==> config.mk <==
export PLATFORM = asap7
export DESIGN_NAME = game_rate_detect
export DESIGN_NICKNAME = d
export VERILOG_FILES = /design/src/rtl/game_rate_detect.sv
export SDC_FILE = /design/constraint.sdc
export NUM_CORES = 1
export LEC_CHECK = 0
export BUFFER_PORTS_ARGS = -buffer_cell BUFx2_ASAP7_75t_R
export CAP_MARGIN = 0
export CORE_UTILIZATION = 40
export CORNER = TC
export CTS_CLUSTER_SIZE = 16
export DETAILED_ROUTE_END_ITERATION = 7
export PLACE_DENSITY = 0.56
export SYNTH_ARGS = -nofsm -noshare
export SYNTH_HDL_FRONTEND = slang
export SYNTH_SLANG_ARGS = --single-unit
==> constraint.sdc <==
# times in ps, capacitances in fF
create_clock -name clk -period 940 [get_ports clk]
set_input_delay 94 -clock clk [delete_from_list [all_inputs] [get_ports clk]]
set_output_delay 94 -clock clk [all_outputs]
set_load 2 [all_outputs]
==> src/rtl/game_rate_detect.sv <==
// Recovers the game clock divider's 2-bit rate code from clk_game toggle spacing, plus a tick per rising edge.
// Latency: tick and all status outputs are 3 clk edges after clk_game changes; no backpressure, pure monitor.
module game_rate_detect #(
  parameter int BASE = 12500000,
  parameter int TOL  = 2,
  parameter int CW   = 32
) (
  input  logic       clk,
  input  logic       rst_n,
  input  logic       clk_game,
  output logic       tick,
  output logic [1:0] rate_code,
  output logic       rate_valid,
  output logic       err
);

  typedef enum logic [1:0] {
    IDLE = 2'd0,
    ACQ  = 2'd1,
    LOCK = 2'd2
  } state_t;

  // One count past the longest acceptable interval, so a valid code-3 interval never times out.
  localparam logic [CW-1:0] TMO_CNT = CW'(8 * BASE + TOL + 2);
  localparam logic [CW-1:0] CNT_MAX = {CW{1'b1}};

  logic          s1, s2, s3;
  logic          ev, rise;
  logic [CW-1:0] cnt;
  state_t        state, state_nxt;
  logic [1:0]    cand, cand_nxt;
  logic          cand_vld, cand_vld_nxt;
  logic [1:0]    code_nxt;
  logic          err_nxt;
  logic          cls_hit;
  logic [1:0]    cls_code;
  logic          tmo;

  function automatic logic [2:0] classify(input logic [CW-1:0] ival);
    logic [2:0]    res;
    logic [CW-1:0] nom;
    res = 3'b000;
    for (int c = 0; c < 4; c++) begin
      nom = CW'(BASE * (1 << c) + 1);
      if ((ival >= nom - CW'(TOL)) && (ival <= nom + CW'(TOL))) begin
        res = {1'b1, 2'(c)};
      end
    end
    return res;
  endfunction

  always_ff @(posedge clk or negedge rst_n) begin
    if (!rst_n) begin
      s1 <= 1'b0;
      s2 <= 1'b0;
      s3 <= 1'b0;
    end else begin
      s1 <= clk_game;
      s2 <= s1;
      s3 <= s2;
    end
  end

  assign ev   = s2 ^ s3;
  assign rise = s2 & ~s3;

  // The count seen on an event cycle is the distance from the previous event.
  always_ff @(posedge clk or negedge rst_n) begin
    if (!rst_n) begin
      cnt <= '0;
    end else if (ev) begin
      cnt <= CW'(1);
    end else if (cnt != CNT_MAX) begin
      cnt <= cnt + CW'(1);
    end
  end

  assign {cls_hit, cls_code} = classify(cnt);
  assign tmo = (state != IDLE) && (cnt == TMO_CNT) && !ev;

  always_ff @(posedge clk or negedge rst_n) begin
    if (!rst_n) begin
      state <= IDLE;
    end else begin
      state <= state_nxt;
    end
  end

  always_comb begin
    state_nxt = state;
    case (state)
      IDLE: begin
        if (ev) state_nxt = ACQ;
      end
      ACQ: begin
        if (ev) begin
          if (cls_hit && cand_vld && (cand == cls_code)) state_nxt = LOCK;
        end else if (tmo) begin
          state_nxt = IDLE;
        end
      end
      LOCK: begin
        if (ev) begin
          if (!cls_hit || (cls_code != rate_code)) state_nxt = ACQ;
        end else if (tmo) begin
          state_nxt = IDLE;
        end
      end
      default: state_nxt = IDLE;
    endcase
  end

  always_comb begin
    err_nxt      = 1'b0;
    cand_nxt     = cand;
    cand_vld_nxt = cand_vld;
    code_nxt     = rate_code;
    case (state)
      IDLE: begin
        if (ev) cand_vld_nxt = 1'b0;
      end
      ACQ: begin
        if (ev) begin
          if (cls_hit) begin
            if (cand_vld && (cand == cls_code)) begin
              code_nxt = cls_code;
            end else begin
              cand_nxt     = cls_code;
              cand_vld_nxt = 1'b1;
            end
          end else begin
            err_nxt      = 1'b1;
            cand_vld_nxt = 1'b0;
          end
        end else if (tmo) begin
          err_nxt      = 1'b1;
          cand_vld_nxt = 1'b0;
        end
      end
      LOCK: begin
        if (ev) begin
          if (cls_hit) begin
            // A clean switch to another rate seeds the candidate without flagging an error.
            if (cls_code != rate_code) begin
              cand_nxt     = cls_code;
              cand_vld_nxt = 1'b1;
            end
          end else begin
            err_nxt      = 1'b1;
            cand_vld_nxt = 1'b0;
          end
        end else if (tmo) begin
          err_nxt      = 1'b1;
          cand_vld_nxt = 1'b0;
        end
      end
      default: begin
        cand_vld_nxt = 1'b0;
      end
    endcase
  end

  always_ff @(posedge clk or negedge rst_n) begin
    if (!rst_n) begin
      cand      <= 2'd0;
      cand_vld  <= 1'b0;
      rate_code <= 2'd0;
      err       <= 1'b0;
      tick      <= 1'b0;
    end else begin
      cand      <= cand_nxt;
      cand_vld  <= cand_vld_nxt;
      rate_code <= code_nxt;
      err       <= err_nxt;
      tick      <= rise;
    end
  end

  assign rate_valid = (state == LOCK);

endmodule
==> flow_summary.ini, run 1 <==
[route]
wire_per_inst_um = 1.933
routed_wl_um = 889
vias = 3291
drc = 0
dr.pass1.iters = 5
drt-initial-drc-count = 79
avgViaCountPerCell = 7.154
antenna_left = 0

[sta]
finalSetupTns_ps = 0
maxSlewHeadroom = 0.3792
timing.hold.ws_ps = 30.14
finalHoldViolations = 0
setup_viol = 0
worst_slack_ps = 476.7
post-route-period-util = 0.4928
clock_skew_ps = 5.862
layout_min_cycle_time_ps = 463.3
worstMarginPinSlew_ps = 198.6
rsz0062_at_grt = no
max_freq_ghz = 2.159
slew_viol_final = 0

[setup_path]
crit_slowest_cell = DFFASRHQNx1
path_cells = OR4x1, OR5x1, OR5x2, OAI21x1, OR4x2, OR4x2, NOR2x2, OR2x2, AOI21x1
worst_setup_path_start_kind = flop
timing.setup.critical_path_class = flop to flop
worstSetupEndpointType = flop
slowest_delay_ps = 94
cpMostUsedCell = OR4x2
worst-path-buf-inv = 0
cp_data_required_time_ps = 979
cp_top_family = simple AND/OR/NAND/NOR gates
cp_max_fo = 8
arrival_ps = 502
r2r_cells = 9
regToRegSetupSlack_ps = 477
path_depth = 9

[clocking]
cts_buffer_depth = 2
cts_max_level = 2
clock_latency_ps = 60
cts-resized-gates = 0
clockRootBuffer = BUFx4
numCtsBuffers = 5
cts.clk_slew.worst_paths_ps = 31
cts_setup_buffers = 0
cts_tree = built
cts_hold_buf = 0
clock-sinks = 44

[logic_synthesis]
async_flop_share = 1.000
yosysSeqAreaShare = 0.3641
synth_area_um2 = 45.81
avgSynthCellArea_um2 = 0.1328
syn_inst = 345
synth_flop_cell = DFFASRHQNx1
ys_ff_latch = 44
synth.distinct_cells = 41
ys_warn_count = 1

[run]
cap_violations = 0

[floorplanning]
die_area_um2 = 161.3
die_h_um = 12.70
die_w_um = 12.70
io_pins = 8
initial_core_util = 0.4090
core_um2 = 112.0
rows = 39

[finish]
fin_util = 0.4444
final_cell_mix = DFFASRHQNx1 (44), TIEHIx1 (44), INVx1 (41)
diodes = 0
synthToLayoutAreaGrowth_pct = 8.658
nets = 384
drive_above_1_share = 0.2356

[pwr]
p_total_mw = 0.08965
peakVddDrop_uv = 1062
cellLeakagePower_nw = 38.46
p_per_area_nw_per_um2 = 1801

[outcome]
status = complete, no violations

[global_routing]
grt_pass1_wl_um = 1475
grt.overflow.total = 0
grt_max_degree = 45
globalRouteTotalUtil = 0.06944
grt_pass1_vias = 2989

[worst_hold_path]
worst_hold_path_type = primary input to flop
worstHoldPathCells = 1

[placement]
routabilityCongestion = 0.5943
portBuffers = 7
place_ws_ps = 475.6
dpl.hpwl_um = 666.3
-- per-stage QoR --
step | area (um2) | std cells
6_report | 49.78 | 460
4_1_cts | 49.78 | 460
5_1_grt | 49.78 | 460
3_5_place_dp | 48.65 | 452
2_1_floorplan | 47.69 | 388
3_3_place_gp | 48.65 | 452
-- Yosys cell counts, types with 2 or more instances --
| cell type | n | share of area |
|---|---|---|
| OA21x2 | 11 | 0.025 |
| AND2x2 | 18 | 0.034 |
| AOI211x1 | 3 | 0.011 |
| BUFx2 | 13 | 0.021 |
| INVx1 | 41 | 0.039 |
| AND4x1 | 19 | 0.042 |
| OR2x2 | 8 | 0.015 |
| NOR2x1 | 13 | 0.025 |
| BUFx6f | 2 | 0.0064 |
| XOR2x2 | 4 | 0.014 |
| OR3x1 | 15 | 0.029 |
| OR4x1 | 15 | 0.033 |
| AO22x1 | 2 | 0.0057 |
| OAI21x1 | 9 | 0.023 |
| OR4x2 | 5 | 0.013 |
| XNOR2x2 | 11 | 0.039 |
| NAND2x1 | 16 | 0.031 |
| NOR3x1 | 4 | 0.014 |
| OR5x1 | 3 | 0.0076 |
| OA211x2 | 6 | 0.015 |
| AO21x1 | 19 | 0.036 |
| AOI21x1 | 6 | 0.015 |
| AO32x1 | 5 | 0.013 |
| AND3x2 | 3 | 0.0067 |
| DFFASRHQNx1 | 44 | 0.36 |
| AND3x1 | 21 | 0.040 |
| NOR2x2 | 2 | 0.0064 |
| BUFx3 | 4 | 0.0076 |
| BUFx4f | 2 | 0.0051 |
| AND5x1 | 10 | 0.025 |
-- kinds of logic (layout without fill, tap and decap cells) --
| family | count (synthesis) | count (layout) | share of synthesized area |
|---|---|---|---|
| buffers and inverters | 62 | 56 | 0.07893 |
| xor gates and xnor gates | 17 | 17 | 0.06015 |
| other | 1 | 44 | 0.0009548 |
| DFF | 44 | 44 | 0.3641 |
| AOI/OAI and AO/OA | 66 | 66 | 0.1658 |
| and+or+nand+nor | 155 | 155 | 0.3300 |
-- flip-flops by register name (all words and copies together) (netlist names) --
name / cells
cand_vld: 1
cnt: 32
err: 1
rate_code: 2
cand: 2
tick: 1
s1: 1
s3: 1
s2: 1
state: 2
-- power by group --
group | total [mW] | internal, mW | switching [mW]
clock | 0.0356 | 0.0154 | 0.0202
combinational | 0.0166 | 0.00703 | 0.00952
sequential | 0.0375 | 0.0349 | 0.00255
total | 0.0897 | 0.0574 | 0.0322
-- worst paths after layout --
kind                       startpoint            to
max                           cnt[11]       cnt[17]
min in group asynchronous       rst_n  rate_code[0]
max reg2reg                   cnt[11]       cnt[17]
min                          clk_game            s1
min reg2reg                        s1            s2
max in group asynchronous       rst_n       cnt[20]
-- routing by layer --
metal,vias up,track usage,routed length [um]
M4,14,0.01416,54
M1,1253,-,-
M2,1853,0.1621,358
M6,0,0,0
M3,171,0.1456,461
M7,-,0,0
M5,0,0.01488,14
-- final cells by class --
| type | instances | area (um2) |
|---|---|---|
| well taps | 78 | 2.274 |
| flip-flops and latches | 44 | 16.68 |
| tie cells | 44 | 1.925 |
| clock buffers | 6 | 0.7144 |
| clock inverters | 2 | 0.4082 |
| fillers | 571 | 62.24 |
| inverters | 41 | 1.793 |
| multi-input cells | 238 | 25.47 |
| repair buffers | 7 | 0.5103 |
Power figures use the tool's default switching activity.
==> inputs of run 2 (changes only) <==
--- a/config.mk
+++ b/config.mk
@@ -5,6 +5,7 @@
 export SDC_FILE = /design/constraint.sdc
 export NUM_CORES = 1
 export LEC_CHECK = 0
+export ABC_AREA = 1
 export BUFFER_PORTS_ARGS = -buffer_cell BUFx2_ASAP7_75t_R
 export CAP_MARGIN = 0
 export CORE_UTILIZATION = 40
==> constraint.sdc (replaced) <==
# times in ps, capacitances in fF
create_clock -name clk -period 430 [get_ports clk]
set_input_delay 43 -clock clk [delete_from_list [all_inputs] [get_ports clk]]
set_output_delay 43 -clock clk [all_outputs]
set_load 2 [all_outputs]
==> run 2 against run 1 <==
  * Critical path depth rose by 3
  * Combinational power rose to 4.1 times the previous value
  * Maximum frequency grew 12%
  * Critical endpoint is now cnt[4]
  * Non-clock buffer count rose by 30
  * Via count increased by 18%
  * Setup slack worse by 460 ps
  * Worst hold slack got worse by 17 ps
  * Total power rose to 2.5 times the previous value
  * Area after synthesis is 26% higher
  * Design area is 30% higher
  * Die area rose by 22%
  * First-iteration DRC count increased by 10%
==> flow_summary.ini, run 2 <==
[finish]
design_area_um2 = 64.84
nets = 544
final_cell_mix = NOR2x1 (87), INVx1 (63), NAND2x1 (59)
largest_reg_flops = 32
final_common_cell = NOR2x1
final_cells = 630
top_register = cnt
drive_above_1_share = 0.2435
synthToLayoutAreaGrowth_pct = 11.99
diodes = 0

[route]
vias = 3881
avgViaCountPerCell = 6.160
wl_m4_um = 47
dr_wl_m3_um = 546
antenna_left = 0
wire_per_inst_um = 1.773
dr.pass1.iters = 4
wl_m2_um = 510
routed_wl_um = 1117
drt-initial-drc-count = 87
drc = 0

[clocking]
cts_tree = built
cts.clk_slew.worst_paths_ps = 31
cts-resized-gates = 0
cts_max_level = 2
cts_buffer_depth = 2
clock-sinks = 44
clock_latency_ps = 60
numCtsBuffers = 5
clockRootBuffer = BUFx4

[sta]
layout_min_cycle_time_ps = 414.9
maxSlewHeadroom = 0.3457
post-route-period-util = 0.9650
clock_skew_ps = 4.612
rsz0062_at_grt = yes
slew_viol_final = 0
setup_viol = 0
finalSetupTns_ps = 0
max_freq_ghz = 2.410
finalHoldViolations = 0
worstMarginPinSlew_ps = 209.4

[floorplanning]
io_pins = 8
initial_core_util = 0.4065
core_um2 = 142.4
rows = 44
die_w_um = 14.03
die_area_um2 = 196.8
die_h_um = 14.03

[pwr]
p_per_area_nw_per_um2 = 3488
cellLeakagePower_nw = 53.56
peakVddDrop_uv = 1226

[logic_synthesis]
syn_inst = 470
synth_common_cells = NOR2x1 (87), INVx1 (63), NAND2x1 (59)
avgSynthCellArea_um2 = 0.1232
synth_top_area_cell = DFFASRHQNx1
ys_ff_latch = 44
synth_top_area_share = 0.2881
synth_area_um2 = 57.90
synth.area.top_cells = DFFASRHQNx1 (29%), NOR2x1 (13%), NAND2x1 (8.9%), OAI21x1 (5.4%), NAND3x1 (5.3%)
synth_flop_cell = DFFASRHQNx1
async_flop_share = 1.000
yosysSeqAreaShare = 0.2881
synth.most_common_cell = NOR2x1
ys_warn_count = 1
synth.distinct_cells = 36

[setup_path]
timing.rr.start = cnt[3]
startpoint = cnt[3]
cp_data_required_time_ps = 474
worstSetupEndpointType = flop
timing.setup.critical_path_class = flop to flop
worst_setup_path_start_kind = flop
arrival_ps = 459
cp_max_fo = 20

[outcome]
status = complete, no violations

[worst_hold_path]
worst_hold_path_type = primary input to flop
hold_path.startpoint = clk_game

[placement]
place_area_um2 = 63.64
dpl.hpwl_um = 892.6
routabilityCongestion = 0.5600
dp.cells = 617
portBuffers = 7

[global_routing]
grt_max_degree = 45
globalRouteTotalUtil = 0.07295
grt_pass1_vias = 3639
grt_pass1_wl_um = 1811
grt.overflow.total = 0

[run]
cap_violations = 0
-- run 2: logic make-up (layout without fill, tap and decap cells) --
family | count (synthesis) | after routing | synth area share
AO/OA/AOI/OAI | 77 | 77 | 0.1466
other | 1 | 44 | 0.0007555
buffers and inverters | 83 | 112 | 0.07605
XOR/XNOR | 18 | 18 | 0.05011
AND/OR/NAND/NOR | 247 | 247 | 0.4384
flip-flops | 44 | 44 | 0.2881
-- run 2: metal layers --
layer	GRT usage	vias to the layer above	share of wire
M6	0	0	0
M1	-	1583	-
M5	0.01358	0	0.011
M2	0.1823	2190	0.46
M3	0.1421	97	0.49
M7	0	-	0
M4	0.01586	11	0.042
-- run 2: critical path, cell delays in order, from the launching register on --
cell	delay, ps
DFFASRHQNx1	82
NOR2x1	29
NAND2x2	20
NOR2x2	22
NAND2x2	16
OR3x1	34
OR3x2	39
INVx3	14
NAND2x2	11
OR2x6	29
NOR2x2	40
BUFx3	38
AO21x2	19
-- run 2: timing repair --
| item | CTS | global route |
|---|---|---|
| setup buffers | 0 | 3 |
| setup endpoints to repair | 0 | 7 |
| hold buffers | 2 | 0 |
| endpoints found under the hold margin | 1 | 0 |
-- run 2: final timing paths --
check	end	slack (ps)	cells after the start
hold / removal	s1	13	3
hold reg to reg	s2	46	1
max in group asynchronous	cnt[2]	366	1
setup / recovery	cnt[4]	15	12
setup reg to reg	cnt[4]	15	12
min in group asynchronous	rate_code[0]	17	1
-- run 2: cell type report --
class / count / area [um2]
repair buffers: 37 / 3.106
inverters: 67 / 3.003
well taps: 88 / 2.566
clock buffers: 5 / 0.5103
multi-input cells: 342 / 36.77
fillers: 785 / 77.58
flip-flops and latches: 44 / 16.68
tie cells: 44 / 1.925
clock inverters: 3 / 0.2770
-- run 2: through the flow --
step / power [mW] / worst slack, ps / hold slack (ps) / utilization
floorplan: 0.1450 / 42.55 / 21.84 / -
global placement: 0.1565 / 15.24 / 48.54 / 0.4469
detailed placement: 0.1568 / 16.42 / 48.48 / 0.4469
CTS: 0.2280 / 11.83 / 11.50 / 0.4534
global route: 0.2363 / 0.03553 / 8.805 / 0.4553
finish: 0.2262 / 15.06 / 13.35 / 0.4553
-- run 2: power breakdown --
| group | leakage, nW | switching, mW | internal (mW) |
|---|---|---|---|
| sequential | 6.47 | 0.00548 | 0.0812 |
| clock | 0.929 | 0.0467 | 0.0250 |
| combinational | 46.2 | 0.0425 | 0.0252 |
==> inputs of run 3 (changes only) <==
--- a/config.mk
+++ b/config.mk
@@ -10,6 +10,7 @@
 export CAP_MARGIN = 0
 export CORE_UTILIZATION = 40
 export CORNER = TC
+export CTS_BUF_LIST = BUFx16f_ASAP7_75t_R
 export CTS_CLUSTER_SIZE = 16
 export DETAILED_ROUTE_END_ITERATION = 7
 export PLACE_DENSITY = 0.56
==> run 3 against run 2 <==
  * Cell count shrank 0.79%
  * Utilization increased by 0.48 points
  * Flip-flop and latch count did not move
  * Wire length down 0.72%
  * Sequential share of layout area down 0.27 points
  * Design area grew 1.1%
  * First-iteration DRC count down 3.4%
==> flow_summary.ini, run 3 (same netlist as run 2, synthesis figures left out) <==
[finish]
largest_reg_flops = 32
nFillCells = 779
synthToLayoutAreaGrowth_pct = 13.17
final_cell_mix = NOR2x1 (87), INVx1 (63), NAND2x1 (59)
drive_above_1_share = 0.2365
design_area_um2 = 65.52
final_common_cell = NOR2x1
diodes = 0
top_register = cnt
nets = 539

[sta]
post-route-period-util = 0.9599
timing.hold.ws_ps = 2.362
finalSetupTns_ps = 0
rsz0062_at_grt = no
setup_viol = 0
slew_viol_final = 0
clock_skew_ps = 3.136
max_freq_ghz = 2.423
layout_min_cycle_time_ps = 412.8
worstMarginPinSlew_ps = 206.5
finalHoldViolations = 0
maxSlewHeadroom = 0.3548

[setup_path]
worst_setup_path_start_kind = flop
regToRegSetupSlack_ps = 17
r2r_end = cnt[4]
timing.rr.start = cnt[3]
arrival_ps = 437
cp_max_fo = 20
cp_data_required_time_ps = 455
endpoint = cnt[4]
r2r_cells = 12
startpoint = cnt[3]
timing.setup.critical_path_class = flop to flop
worstSetupEndpointType = flop

[floorplanning]
die_h_um = 14.03
die_w_um = 14.03
io_pins = 8
initial_core_util = 0.4065
rows = 44
die_area_um2 = 196.8
core_um2 = 142.4

[route]
wire_per_inst_um = 1.774
routed_wl_um = 1109
drc = 0
dr.pass1.iters = 3
antenna_left = 0
drt-initial-drc-count = 84
vias = 3856
avgViaCountPerCell = 6.170

[pwr]
cellLeakagePower_nw = 54.77
p_total_mw = 0.2938
peakVddDrop_uv = 2110
p_per_area_nw_per_um2 = 4484

[clocking]
cts-resized-gates = 0
clockRootBuffer = BUFx16f
cts_tree = built
cts_buffer_depth = 2
cts_max_level = 2
numCtsBuffers = 5
clock_latency_ps = 42
cts.clk_slew.worst_paths_ps = 13
clock-sinks = 44
cts_hold_buf = 0
cts_setup_buffers = 0

[placement]
portBuffers = 7
routabilityCongestion = 0.5600
dpl.hpwl_um = 892.6
place_area_um2 = 63.64

[worst_hold_path]
worst_hold_path_type = primary input to flop

[run]
cap_violations = 0

[outcome]
status = complete, no violations

[global_routing]
grt_pass1_wl_um = 1805
grt_max_degree = 45
grt.overflow.total = 0
grt_pass1_vias = 3634
globalRouteTotalUtil = 0.07209
[run 3: power breakdown]
| group | leakage [nW] | internal, mW | switching, mW | total, mW |
|---|---|---|---|---|
| Combinational | 45.4 | 0.0248 | 0.0421 | 0.0669 |
| Sequential | 6.47 | 0.0822 | 0.00551 | 0.0878 |
| Clock | 2.89 | 0.0843 | 0.0548 | 0.139 |
[run 3: worst max-delay path: stages (launching register included)]
cell	delay [ps]
DFFASRHQNx1	79
NOR2x1	30
NAND2x2	20
NOR2x2	22
NAND2x2	16
OR3x1	34
OR3x2	39
INVx3	14
NAND2x2	11
OR2x6	29
NOR2x2	41
BUFx3	38
AO21x2	19
[run 3: per-layer routing]
| layer | GRT usage | wire, um |
|---|---|---|
| M7 | 0 | 0 |
| M6 | 0 | 0 |
| M5 | 0.01040 | 10 |
| M4 | 0.01403 | 55 |
| M3 | 0.1421 | 542 |
| M2 | 0.1823 | 501 |
[run 3: metrics by stage]
step,setup slack [ps],utilization,instances
6_report,17.23,0.4601,625
5_1_grt,0.1002,0.4601,625
4_1_cts,16.15,0.4601,625
3_5_place_dp,16.42,0.4469,617
3_3_place_gp,15.24,0.4469,617
2_1_floorplan,42.55,-,513
[run 3: how the worst min path moves through the flow]
stage             start      end  slack [ps]  depth (start not counted)
2_1_floorplan     rst_n  cand[0]          22                          0
3_3_place_gp   clk_game       s1          49                          1
3_5_place_dp   clk_game       s1          48                          1
4_1_cts        clk_game       s1           2                          1
5_1_grt        clk_game       s1         0.7                          1
6_report       clk_game       s1           2                          1
[run 3: layout make-up]
| class | count | area (um2) | share of cell area |
|---|---|---|---|
| clock inverter | 3 | 0.2770 | 0.004228 |
| inverter | 67 | 3.003 | 0.04584 |
| sequential | 44 | 16.68 | 0.2546 |
| multi-input combinational | 342 | 36.77 | 0.5612 |
| tie | 44 | 1.925 | 0.02937 |
| tap | 88 | 2.566 | 0.03916 |
| timing repair buffer | 32 | 2.697 | 0.04117 |
| clock buffer | 5 | 1.604 | 0.02448 |
